==> config.mk <==
export PLATFORM = asap7
export DESIGN_NAME = bus_regfile
export DESIGN_NICKNAME = d
export VERILOG_FILES = /design/src/rtl/bus_pkg.sv /design/src/rtl/bus_regfile_imm_format.sv /design/src/rtl/bus_regfile.sv
export SDC_FILE = /design/constraint.sdc
export NUM_CORES = 1
export LEC_CHECK = 0
export CAP_MARGIN = 20
export CELL_PAD_IN_SITES_DETAIL_PLACEMENT = 0
export CELL_PAD_IN_SITES_GLOBAL_PLACEMENT = 1
export CORE_ASPECT_RATIO = 0.9
export CORE_MARGIN = 1.2
export CORE_UTILIZATION = 49
export CORNER = TC
export CTS_CLUSTER_SIZE = 16
export DETAILED_ROUTE_END_ITERATION = 7
export DONT_BUFFER_PORTS = 1
export GPL_TIMING_DRIVEN = 0
export HOLD_SLACK_MARGIN = 8.0
export PLACE_DENSITY = 0.88
export SYNTH_ARGS = -nofsm -noshare
export SYNTH_HDL_FRONTEND = slang
export SYNTH_HIERARCHICAL = 1
export SYNTH_MINIMUM_KEEP_SIZE = 0
export SYNTH_SLANG_ARGS = --single-unit
==> constraint.sdc <==
# times in ps, capacitances in fF
create_clock -name clk -period 1440 [get_ports clk]
set_input_delay 288 -clock clk [delete_from_list [all_inputs] [get_ports clk]]
set_output_delay 288 -clock clk [all_outputs]
set_load 1 [all_outputs]
==> src/rtl/bus_pkg.sv <==
`default_nettype none
// ============================================================================
// Module      : bus_pkg
// Description : Shared definitions for the processor bus register file.
//               Bus source codes are laid out as NREGS general registers
//               followed by four special sources. The constants below are
//               offsets from NREGS. The package also holds the immediate
//               format enum and the source-select width derivation.
// Revision    : 1.0 - initial release
// ============================================================================
package bus_pkg;

   // Special source codes, as offsets above the last general register
   localparam int C_SRC_G_OFS       = 0;   // G accumulator
   localparam int C_SRC_D_OFS       = 1;   // zero-extended immediate
   localparam int C_SRC_DT_OFS      = 2;   // low half of IR moved to top half
   localparam int C_SRC_DS_OFS      = 3;   // sign-extended immediate
   localparam int C_SRC_SPECIAL_CNT = 4;

   // Immediate formats produced from the instruction register
   typedef enum logic [1:0] {
      IMM_D  = 2'd0,
      IMM_DT = 2'd1,
      IMM_DS = 2'd2
   } imm_fmt_e;

   // Width of a source select that can encode every register and special code
   function automatic int sel_width(input int nregs);
      return $clog2(nregs + C_SRC_SPECIAL_CNT);
   endfunction

endpackage : bus_pkg
`default_nettype wire

==> src/rtl/bus_regfile_imm_format.sv <==
`default_nettype none
// ============================================================================
// Module      : imm_format
// Description : Combinational immediate generator. Builds one of the three
//               IR-derived bus operands:
//                 D  : ir[IMMW-1:0] zero-extended to WIDTH
//                 DT : {ir[WIDTH/2-1:0], WIDTH/2 zeros}
//                 DS : ir[IMMW-1:0] sign-extended to WIDTH
// Ports       : i_fmt - format select (imm_fmt_e)
//               i_ir  - instruction register contents
//               o_imm - formatted immediate
// Revision    : 1.0 - initial release
// ============================================================================
module imm_format
   import bus_pkg::*;
#(
   parameter int WIDTH = 16,
   parameter int IMMW  = 9
) (
   input  imm_fmt_e         i_fmt,
   input  logic [WIDTH-1:0] i_ir,
   output logic [WIDTH-1:0] o_imm
);

   if (IMMW > WIDTH) begin : g_bad_immw
      $error("imm_format: IMMW must not exceed WIDTH");
   end
   if ((WIDTH % 2) != 0) begin : g_bad_width
      $error("imm_format: WIDTH must be even");
   end

   // Depending on IMMW, some IR bits feed none of the formats
   logic w_unused_ir;
   assign w_unused_ir = ^i_ir;

   always_comb begin
      o_imm = '0;
      case (i_fmt)
         IMM_D: begin
            // Field assignment keeps IMMW == WIDTH legal (no zero-width pad)
            o_imm[IMMW-1:0] = i_ir[IMMW-1:0];
         end
         IMM_DT: begin
            o_imm = {i_ir[WIDTH/2-1:0], {(WIDTH/2){1'b0}}};
         end
         IMM_DS: begin
            o_imm           = {WIDTH{i_ir[IMMW-1]}};
            o_imm[IMMW-1:0] = i_ir[IMMW-1:0];
         end
         default: o_imm = '0;
      endcase
   end

endmodule : imm_format
`default_nettype wire

==> src/rtl/bus_regfile.sv <==
`default_nettype none
// ============================================================================
// Module      : bus_regfile
// Description : NREGS-entry register file with a registered multi-source
//               processor bus. One cycle after a valid request, o_bus_out
//               holds the selected register, G, or an IR immediate. A write
//               stores the current o_bus_out into register i_wr_sel.
// Ports       : clk, rst      - clock, asynchronous active-high reset
//               i_src_valid   - bus transfer request
//               i_src_sel     - source code (regs, G, D, DT, DS)
//               i_wr_en       - write o_bus_out into register i_wr_sel
//               i_wr_sel      - destination register index
//               i_ir_in       - instruction register
//               i_g_in        - G accumulator
//               i_err_clr     - clear o_sel_err
//               o_bus_out     - registered bus value
//               o_bus_valid   - o_bus_out loaded by the previous transfer
//               o_sel_err     - sticky invalid-source flag
// Revision    : 1.0 - initial release
// ============================================================================
module bus_regfile
   import bus_pkg::*;
#(
   parameter int WIDTH = 16,
   parameter int NREGS = 8,
   parameter int IMMW  = 9,
   parameter int SELW  = sel_width(NREGS)
) (
   input  logic                     clk,
   input  logic                     rst,
   input  logic                     i_src_valid,
   input  logic [SELW-1:0]          i_src_sel,
   input  logic                     i_wr_en,
   input  logic [$clog2(NREGS)-1:0] i_wr_sel,
   input  logic [WIDTH-1:0]         i_ir_in,
   input  logic [WIDTH-1:0]         i_g_in,
   input  logic                     i_err_clr,
   output logic [WIDTH-1:0]         o_bus_out,
   output logic                     o_bus_valid,
   output logic                     o_sel_err
);

   localparam int RIDXW = $clog2(NREGS);

   if (NREGS < 2) begin : g_bad_nregs
      $error("bus_regfile: NREGS must be at least 2");
   end

   // Source codes at select width; SELW always has room for NREGS+3
   localparam logic [SELW-1:0]  C_SEL_NREGS = SELW'(NREGS);
   localparam logic [SELW-1:0]  C_SEL_G     = SELW'(NREGS + C_SRC_G_OFS);
   localparam logic [SELW-1:0]  C_SEL_D     = SELW'(NREGS + C_SRC_D_OFS);
   localparam logic [SELW-1:0]  C_SEL_DT    = SELW'(NREGS + C_SRC_DT_OFS);
   localparam logic [SELW-1:0]  C_SEL_DS    = SELW'(NREGS + C_SRC_DS_OFS);
   // One extra bit so the bound is representable when NREGS is a power of 2
   localparam logic [RIDXW:0]   C_WR_LIMIT  = NREGS[RIDXW:0];

   logic [WIDTH-1:0] r_regs [NREGS];
   logic [WIDTH-1:0] r_bus;
   logic             r_bus_valid;
   logic             r_sel_err;

   logic [RIDXW-1:0] w_rd_idx;
   logic             w_is_reg;
   logic             w_wr_ok;
   logic             w_bypass;
   logic             w_code_ok;
   logic             w_xfer;
   logic             w_bad_req;
   imm_fmt_e         w_fmt;
   logic [WIDTH-1:0] w_imm;
   logic [WIDTH-1:0] w_src;

   assign w_rd_idx = i_src_sel[RIDXW-1:0];
   assign w_is_reg = (i_src_sel < C_SEL_NREGS);
   // Out-of-range write indices are silently dropped
   assign w_wr_ok  = ({1'b0, i_wr_sel} < C_WR_LIMIT);

   // A read of the register being written this cycle sees the written data,
   // which is the current bus value
   assign w_bypass = i_wr_en && w_wr_ok && w_is_reg && (i_wr_sel == w_rd_idx);

   always_comb begin
      w_fmt = IMM_D;
      if (i_src_sel == C_SEL_DT) begin
         w_fmt = IMM_DT;
      end else if (i_src_sel == C_SEL_DS) begin
         w_fmt = IMM_DS;
      end
   end

   imm_format #(
      .WIDTH (WIDTH),
      .IMMW  (IMMW)
   ) u_imm_format (
      .i_fmt (w_fmt),
      .i_ir  (i_ir_in),
      .o_imm (w_imm)
   );

   // Source mux; w_code_ok drops for codes above DS
   always_comb begin
      w_src     = '0;
      w_code_ok = 1'b1;
      if (w_is_reg) begin
         w_src = w_bypass ? r_bus : r_regs[w_rd_idx];
      end else if (i_src_sel == C_SEL_G) begin
         w_src = i_g_in;
      end else if ((i_src_sel == C_SEL_D) || (i_src_sel == C_SEL_DT) ||
                   (i_src_sel == C_SEL_DS)) begin
         w_src = w_imm;
      end else begin
         w_code_ok = 1'b0;
      end
   end

   assign w_xfer    = i_src_valid &&  w_code_ok;
   assign w_bad_req = i_src_valid && !w_code_ok;

   always_ff @(posedge clk or posedge rst) begin
      if (rst) begin
         for (int k = 0; k < NREGS; k++) begin
            r_regs[k] <= '0;
         end
         r_bus       <= '0;
         r_bus_valid <= 1'b0;
         r_sel_err   <= 1'b0;
      end else begin
         if (i_wr_en && w_wr_ok) begin
            r_regs[i_wr_sel] <= r_bus;
         end
         r_bus_valid <= w_xfer;
         if (w_xfer) begin
            r_bus <= w_src;
         end
         // Setting has priority over clearing in the same cycle
         if (w_bad_req) begin
            r_sel_err <= 1'b1;
         end else if (i_err_clr) begin
            r_sel_err <= 1'b0;
         end
      end
   end

   assign o_bus_out   = r_bus;
   assign o_bus_valid = r_bus_valid;
   assign o_sel_err   = r_sel_err;

endmodule : bus_regfile
`default_nettype wire

==> results of run 1 <==
-- flip-flops by register name (all words and copies together) (netlist names) --
signal       flops
r_regs         128
o_bus_out       16
o_bus_valid      1
o_sel_err        1
-- worst max path at each step --
stage,to,cells after the start,from,slack [ps]
2_1_floorplan,o_bus_out[0],1,rst,757
3_3_place_gp,r_regs[101],1,rst,646
3_5_place_dp,o_bus_out[10],8,i_src_sel[0],868
4_1_cts,o_bus_out[6],1,o_bus_out[6],946
5_1_grt,o_bus_out[6],1,o_bus_out[6],942
6_report,o_bus_out[11],8,i_src_sel[0],943
-- worst register-to-register path: stages, from the launching register on --
cell and delay [ps]:
DFFASRHQNx1 65, AND2x2 28, AO21x1 22, AO221x1 36, AOI21x1 16, OA21x2 24
-- area by class of cell --
class / count / area (um^2)
plain buffers: 56 / 4.46
flip-flops and latches: 146 / 55.3
repair buffers: 3 / 1.08
inverters: 61 / 2.74
fillers: 1207 / 98.7
clock buffers: 18 / 3.44
well taps: 106 / 3.09
tie cells: 146 / 6.39
clock inverters: 14 / 2.46
multi-input cells: 524 / 51.8
-- cell usage in the layout, fill, tap and decap left out, types with 2 or more instances in the layout --
cell type	netlist	final
AO21x1	64	64
BUFx10	0	16
AND2x2	44	44
TIEHIx1	1	146
BUFx16f	0	2
INVx6	0	2
BUFx6f	4	4
XOR2x1	2	2
NAND2x1	147	147
AND3x1	5	5
INVx4	0	5
OA211x2	32	32
OR3x1	6	6
BUFx2	48	49
OA21x2	146	146
DFFASRHQNx1	146	146
NOR2x1	17	17
AO21x2	7	7
INVx5	0	2
CKINVDCx5p33	0	4
AO221x1	32	32
INVx2	2	2
INVx1	59	58
BUFx3	3	3
AOI21x1	16	16
-- cells by family (layout without fill, tap and decap cells) --
| family | after synthesis | in the layout |
|---|---|---|
| AOI/OAI and AO/OA | 299 | 299 |
| xor gates and xnor gates | 3 | 3 |
| buffers and inverters | 117 | 152 |
| DFF | 146 | 146 |
| other | 1 | 146 |
| and+or+nand+nor | 222 | 222 |
-- through the flow --
step,hold slack (ps),cells,setup slack (ps),total power [mW]
after detailed placement,69.9,1042,868,0.278
after global placement,69.8,1039,646,0.277
after CTS,65.9,1074,946,0.387
final,65.7,1074,943,0.387
after floorplan,68.3,933,757,0.265
after global routing,67.5,1074,942,0.397
-- power by group --
part | internal, mW | total [mW] | switching, mW
Clock | 0.0552 | 0.111 | 0.0554
Combinational | 0.0584 | 0.107 | 0.0485
Sequential | 0.151 | 0.169 | 0.0184
Total | 0.264 | 0.387 | 0.122
-- routing by layer --
layer  vias up  GRT usage  routed length (um)
M4          52     0.0396                 447
M7           -          0                   0
M1        2853          -                   -
M5           2     0.0266                  85
M2        4554      0.269                 976
M6           0          0                   0
M3         625      0.199                1250
==> reports/results.tsv, run 1 <==
stage	metric	value	unit
job	drv_cap	0	
place	place_hpwl	2060	um
sta	tightestPinTransition	96.5	ps
setup_path	r2r_setup_slack	1230	ps
setup_path	path_cells	BUFx6f > BUFx2 > BUFx2 > AND3x1 > AND3x1 > AO21x2 > AO221x1 > OA21x2	
hold_path	hp-class	flip-flop to flip-flop	
logic_synthesis	yosysTopAreaCell	DFFASRHQNx1	
setup_path	r2r-end	o_bus_out[13]	
clock_network	post_cts_resize_count	0	
logic_synthesis	synthAdderAreaFrac	0	
sta	slew_headroom	0.698	
setup_path	path_buf_inv	3	
outcome	status	finished clean	
global_routing	grt_pass1_wl	4140	um
clock_network	cts.clk_slew.worst_paths	17	ps
setup_path	r2r_cells	5	
finish	antenna_cells	0	
clock_network	clock_latency	86	ps
floorplanning	core	230	um^2
sta	fmax	2010	MHz
sta	hold_viol	0	
logic_synthesis	synthDistinctLibCells	26	
route	drt-initial-drc-count	266	
sta	rsz0062_at_grt	false	
global_routing	grt_usage	0.108	
logic_synthesis	synthSimpleGateAreaFrac	0.171	
route	via_per_inst	7.53	
global_routing	grt_pass1_vias	7205	
clock_network	cts_setup_buffers	0	
clock_network	cts_buffer_depth	2	
logic_synthesis	synth_xor_area_frac	0.00446	
clock_network	numCtsBuffers	17	
logic_synthesis	synth.top_cell.area_share	0.484	
clock_network	cts_sinks	146	
global_routing	grt.overflow.total	0	
route	drc	0	
sta	finalCriticalPeriod	497	ps
hold_path	hp-start	o_bus_out[15]	
setup_path	required	1501	ps
finish	final_layout_size_suffix_gt1_frac	0.338	
global_routing	grt_max_degree	50	
finish	nets	999	
finish	finalInstanceArea	131	um^2
logic_synthesis	synthFlopType	DFFASRHQNx1	
logic_synthesis	synth_commonest_cells	147 x NAND2x1, 146 x DFFASRHQNx1, 146 x OA21x2, 64 x AO21x1, 59 x INVx1	
logic_synthesis	synth_comb_area_leader	compound AO/OA/AOI/OAI gates	
route	ant_nets	0	
logic_synthesis	netlist_area	114	um^2
route	firstDrtPassIters	4	
pwr	vdd_drop_max	1.41	mV
floorplanning	io_pins	62	
place	place.gp.congestion	0.592	
route	drt_wl_total	2760	um
clock_network	cts-root-buf	BUFx4	
floorplanning	start_util	0.498	
setup_path	crit_fanout	10	
logic_synthesis	yosys_warnings	33	
floorplanning	die_y	16.9	um
setup_path	r2r-start	r_regs[13]	
logic_synthesis	synthesis.instances	788	
setup_path	slowest_stage	AND3x1	
logic_synthesis	synth_seq_cells	146	
logic_synthesis	synth_area_leaders	DFFASRHQNx1 48%, OA21x2 13%, NAND2x1 11%	
clock_network	h-tree-depth	4	
finish	finalCoreUtilization	0.570	
finish	syn_to_final_growth	14.4	%
sta	setup-violations-final	0	
setup_path	worstSetupPathType	input pin to flip-flop	
logic_synthesis	synth.most_common_cell	NAND2x1	
sta	fin_crit_sh	0.345	
setup_path	end_kind	flip-flop	
place	place_area	125	um^2
logic_synthesis	avgSynthCellArea	0.145	um^2
hold_path	hold-path-cell-count	2	
hold_path	whs_endpoint	r_regs[63]	
clock_network	cts_tree	done	
logic_synthesis	yosysSeqAreaShare	0.484	
sta	setup_tns	0	ps
setup_path	cp-start-kind	input pin	
setup_path	worstPathArrival	558	ps
logic_synthesis	ys_async_sr_fraction	1.00	
sta	finalClockSkew	5.53	ps
sta	finalMaxSlewViolations	0	
floorplanning	chipWidth	18.5	um
logic_synthesis	synth_compound_area_frac	0.278	
setup_path	cpPeakStageDelay	46	ps
route	post_drt_wl_per_cell	2.57	um
floorplanning	die_area	313	um^2
place	port_buffers	0	
route	route.vias.total	8086	
floorplanning	num_rows	53	
clock_network	cts_hold_buf	0	
setup_path	cpLargestDelayFamily	buffers and inverters	
pwr	leakagePower	87.8	nW
pwr	powerDensity	2960	mW/mm^2
(Power assumes the default switching activity.)
==> inputs of run 2 (changes only) <==
--- a/config.mk
+++ b/config.mk
@@ -10,7 +10,7 @@
 export CELL_PAD_IN_SITES_GLOBAL_PLACEMENT = 1
 export CORE_ASPECT_RATIO = 0.9
 export CORE_MARGIN = 1.2
-export CORE_UTILIZATION = 49
+export CORE_UTILIZATION = 47
 export CORNER = TC
 export CTS_CLUSTER_SIZE = 16
 export DETAILED_ROUTE_END_ITERATION = 7
==> constraint.sdc (replaced) <==
# times in ps, capacitances in fF
create_clock -name clk -period 450 [get_ports clk]
set_input_delay 90 -clock clk [delete_from_list [all_inputs] [get_ports clk]]
set_output_delay 90 -clock clk [all_outputs]
set_load 1 [all_outputs]
==> run 2 against run 1 <==
Effect of this change: non-clock buffer count rose by 1; first-iteration DRC count rose by 31%; die area grew 3.7%; cell area about the same; setup slack got worse by 800 ps; largest cell class unchanged; clock power grew to 3.2 times the previous value; critical endpoint is now o_bus_out[10].
==> reports/results.tsv, run 2 (synthesis gave the netlist of run 1 again) <==
stage	metric	value	unit
outcome	status	finished clean	
route	drt_wl_total	2710	um
sta	setup_tns	0	ps
route	post_drt_wl_per_cell	2.52	um
pwr	vdd_drop_max	4.47	mV
finish	finalCoreUtilization	0.549	
global_routing	grt_max_degree	55	
setup_path	end_kind	flip-flop	
clock_network	cts-root-buf	BUFx4	
setup_path	r2r-start	r_regs[11]	
hold_path	hp-class	input pin to flip-flop	
finish	syn_to_final_growth	14.5	%
setup_path	cp-start-kind	input pin	
clock_network	cts_sinks	146	
finish	n_fill_cell	1300	
clock_network	cts.clk_slew.worst_paths	17	ps
setup_path	r2r_cells	5	
hold_path	hp-start	i_src_valid	
clock_network	cts_tree	done	
setup_path	cp-endpoint	o_bus_out[10]	
sta	finalCriticalPeriod	307	ps
global_routing	grt_pass1_vias	7162	
clock_network	cts_setup_buffers	0	
clock_network	post_cts_resize_count	0	
finish	final_layout_size_suffix_gt1_frac	0.338	
sta	setup-violations-final	0	
route	ant_nets	0	
sta	rsz0062_at_grt	false	
floorplanning	die_area	324	um^2
route	via_per_inst	7.55	
pwr	leakagePower	87.8	nW
sta	fin_crit_sh	0.681	
sta	finalClockSkew	5.48	ps
clock_network	h-tree-depth	4	
clock_network	cts_hold_buf	1	
route	drt-initial-drc-count	349	
finish	layout_common_cells	147 x NAND2x1, 146 x OA21x2, 146 x DFFASRHQNx1, 146 x TIEHIx1, 64 x AO21x1	
job	drv_cap	0	
sta	fin_ws	143	ps
finish	final_common_cell	NAND2x1	
route	firstDrtPassIters	5	
pwr	powerDensity	9480	mW/mm^2
route	route.vias.total	8134	
clock_network	numCtsBuffers	17	
clock_network	cts_buffer_depth	2	
finish	largest_register_ffs	128	
place	place_hpwl	2020	um
global_routing	grt.overflow.total	0	
setup_path	crit_start	i_src_sel[0]	
global_routing	grt_usage	0.102	
floorplanning	die_y	17.2	um
sta	tightestPinTransition	118	ps
setup_path	r2r_setup_slack	241	ps
floorplanning	num_rows	54	
place	place.gp.congestion	0.587	
pwr	power.total	1.24	mW
hold_path	hold-path-cell-count	1	
finish	antenna_cells	0	
setup_path	r2r-end	o_bus_out[11]	
setup_path	required	510	ps
setup_path	worstPathArrival	366	ps
floorplanning	core	239	um^2
setup_path	crit_fanout	10	
sta	fmax	3260	MHz
sta	slew_headroom	0.630	
route	drc	0	
sta	whs	12.8	ps
sta	finalMaxSlewViolations	0	
place	port_buffers	0	
finish	nets	1000	
setup_path	worstSetupPathType	input pin to flip-flop	
floorplanning	chipWidth	18.8	um
global_routing	grt_pass1_wl	4100	um
place	dp_slack	71.7	ps
finish	regMostFlops	r_regs	
floorplanning	start_util	0.479	
sta	hold_viol	0	
floorplanning	io_pins	62	
clock_network	clock_latency	86	ps
run 2: per-layer routing:
metal | routed length, um | GRT usage | part of all wire | vias up
M7 | 0 | 0 | 0 | -
M4 | 415 | 0.0399 | 0.15 | 61
M6 | 7 | 0.00227 | 0.0026 | 0
M2 | 1050 | 0.260 | 0.39 | 4567
M1 | - | - | - | 2855
M5 | 69 | 0.0216 | 0.025 | 4
M3 | 1180 | 0.179 | 0.43 | 647
run 2: layout make-up:
type	count	area, um^2	share of cell area
tap	108	3.15	0.0241
tie	146	6.39	0.0488
buffer	56	4.46	0.0341
inverter	61	2.74	0.0209
clock inverter	14	2.46	0.0188
clock buffer	18	3.54	0.0271
sequential	146	55.3	0.423
timing repair buffer	4	1.02	0.00780
multi-input combinational	524	51.8	0.396
run 2: critical path, stage by stage:
cell and delay (ps):
BUFx6f 17, BUFx2 41, BUFx2 44, AND3x1 41, AND3x1 46, AO21x2 27, AO221x1 30, OA21x2 24
run 2: power by group:
group	switching (mW)	internal, mW
combinational	0.154	0.187
sequential	0.0586	0.482
clock	0.177	0.182
total	0.389	0.851
run 2: worst min-delay path by stage:
stage	endpoint	slack, ps
2_1_floorplan	r_regs[0]	68
3_3_place_gp	r_regs[64]	70
3_5_place_dp	r_regs[66]	70
4_1_cts	o_sel_err	9
5_1_grt	o_sel_err	8
6_report	o_sel_err	13
run 2: metrics by stage:
step / instance area, um^2 / cells
6_report: 131 / 1077
5_1_grt: 131 / 1077
4_1_cts: 131 / 1076
3_5_place_dp: 125 / 1043
3_3_place_gp: 124 / 1041
2_1_floorplan: 121 / 933
==> inputs of run 3 (changes only) <==
==> constraint.sdc (replaced) <==
# times in ps, capacitances in fF
create_clock -name clk -period 260 [get_ports clk]
set_input_delay 52 -clock clk [delete_from_list [all_inputs] [get_ports clk]]
set_output_delay 52 -clock clk [all_outputs]
set_load 1 [all_outputs]
==> run 3 against run 2 <==
Effect of this change: via count grew 2.8%; global-route usage up 0.11 points; register-to-register slack got worse by 190 ps; first-iteration DRC count increased by 7.7%; power grew 76%; count of clock-buffer cells in the layout did not move; critical path depth is 7 lower; non-clock buffer count up 23; sequential share of layout area shrank 0.88 points; sequential power up 73%; clock power increased by 79%; hold slack worse by 1.3 ps; critical endpoint is now o_bus_out[7]; largest power group unchanged.
==> reports/results.tsv, run 3 (synthesis gave the netlist of run 1 again) <==
stage	metric	value	unit
outcome	status	finished clean	
place	dp_slack	-30.9	ps
clock_network	cts_setup_buffers	0	
clock_network	cts_buffer_depth	2	
route	post_drt_wl_per_cell	2.52	um
floorplanning	chipWidth	18.8	um
route	wl_m4	421	um
floorplanning	num_rows	54	
place	placed_cells	1043	
finish	layout_common_cells	147 x NAND2x1, 146 x OA21x2, 146 x DFFASRHQNx1, 146 x TIEHIx1, 69 x BUFx2	
route	route.vias.total	8364	
setup_path	path_cells	INVx1	
setup_path	worstPathArrival	198	ps
floorplanning	die_y	17.2	um
sta	fin_ws	9.76	ps
global_routing	grt_usage	0.103	
finish	nets	1023	
setup_path	slowest_stage	DFFASRHQNx1	
setup_path	cp-start-kind	flip-flop	
sta	setup-violations-final	0	
setup_path	crit_fanout	9	
setup_path	worstSetupPathType	flip-flop to primary output	
sta	fmax	4000	MHz
clock_network	numCtsBuffers	17	
finish	antenna_cells	0	
route	m2_length	1040	um
route	m3_length	1240	um
setup_path	required	208	ps
sta	finalMaxSlewViolations	0	
job	drv_cap	0	
place	place_hpwl	2010	um
setup_path	path_buf_inv	1	
route	firstDrtPassIters	4	
pwr	power.total	2.18	mW
route	drc	0	
sta	fin_crit_sh	0.962	
sta	finalCriticalPeriod	250	ps
sta	tightestPinTransition	175	ps
route	via_per_inst	7.60	
floorplanning	core	239	um^2
finish	instances_no_fill	1100	
sta	rsz0062_at_grt	false	
route	drt-initial-drc-count	376	
floorplanning	io_pins	62	
clock_network	cts-root-buf	BUFx4	
sta	hold_viol	0	
sta	finalClockSkew	6.26	ps
route	ant_nets	0	
finish	n_fill_cell	1259	
floorplanning	die_area	324	um^2
clock_network	clock_latency	87	ps
finish	regMostFlops	r_regs	
finish	final_layout_size_suffix_gt1_frac	0.359	
setup_path	end_kind	primary output	
route	drt_wl_total	2770	um
place	port_buffers	0	
global_routing	grt_max_degree	57	
finish	final_common_cell	NAND2x1	
pwr	powerDensity	16300	mW/mm^2
finish	finalInstanceArea	134	um^2
finish	largest_register_ffs	128	
pwr	leakagePower	91.4	nW
setup_path	cpPeakStageDelay	65	ps
place	place.gp.congestion	0.582	
sta	slew_headroom	0.453	
clock_network	cts_sinks	146	
place	place_area	126	um^2
floorplanning	start_util	0.479	
global_routing	grt_pass1_wl	4160	um
finish	syn_to_final_growth	16.9	%
clock_network	cts.clk_slew.worst_paths	19	ps
hold_path	hp-class	input pin to async pin	
setup_path	cpLargestDelayFamily	flip-flops	
global_routing	grt.overflow.total	0	
sta	setup_tns	0	ps
clock_network	cts_tree	done	
clock_network	h-tree-depth	4	
pwr	vdd_drop_max	8.19	mV
global_routing	grt_pass1_vias	7197	
[run 3: cell types whose count changed in the layout (fill, tap and decap cells not counted), moves of 2 or more]
cell,delta
AND3x1,-2
BUFx12f,+2
INVx3,-3
INVx1,-3
INVx8,+2
INVx5,+3
BUFx2,+19
BUFx6f,+2
AND3x4,+2
[run 3: area by class of cell]
class	count	area (um^2)	share of cell area
tie cells	146	6.39	0.0478
clock buffers	18	3.54	0.0265
well taps	108	3.15	0.0236
multi-input cells	524	52.1	0.390
inverters	61	2.87	0.0215
clock inverters	14	2.61	0.0195
repair buffers	27	2.70	0.0202
plain buffers	56	4.99	0.0373
flip-flops and latches	146	55.3	0.414
[run 3: path summary, 6_finish.rpt]
| kind | startpoint | endpoint | slack (ps) | cells after the start |
|---|---|---|---|---|
| worst max-delay path | o_bus_out[7] | o_bus_out[7] | 10 | 1 |
| worst min-delay path | rst | r_regs[1] | 11 | 4 |
| worst max register to register | r_regs[10] | o_bus_out[10] | 51 | 5 |
| worst min register to register | o_bus_out[13] | r_regs[61] | 65 | 2 |
| max in group asynchronous | rst | o_bus_out[0] | 164 | 4 |
| min in group clk | i_ir_in[3] | o_bus_out[3] | 12 | 3 |
[run 3: where the power goes]
group / internal [mW] / switching, mW
clock: 0.320 / 0.321
sequential: 0.835 / 0.102
combinational: 0.331 / 0.271
total: 1.49 / 0.694
[run 3: metal layers]
| metal | up-vias | global-route usage |
|---|---|---|
| M7 | - | 0 |
| M6 | 0 | 0 |
| M5 | 2 | 0.0232 |
| M4 | 44 | 0.0350 |
| M3 | 721 | 0.184 |
| M2 | 4696 | 0.266 |
| M1 | 2901 | - |
[run 3: through the flow]
step | utilization | hold slack (ps)
2_1_floorplan | - | 62.1
3_3_place_gp | 0.523 | 62.6
3_5_place_dp | 0.527 | 56.5
4_1_cts | 0.560 | 9.90
5_1_grt | 0.560 | 8.15
6_report | 0.560 | 11.5
[run 3: worst reg2reg max path: stages (launching register included)]
cell and delay [ps]:
DFFASRHQNx1 65, AND2x2 28, AO21x1 22, AO221x1 36, AOI21x1 15, OA21x2 24
[run 3: timing repair]
action,4_1_cts,5_1_grt
setup endpoints to repair,0,2
hold buffers,25,0
endpoints found under the hold margin,58,0
gates resized for setup,0,2
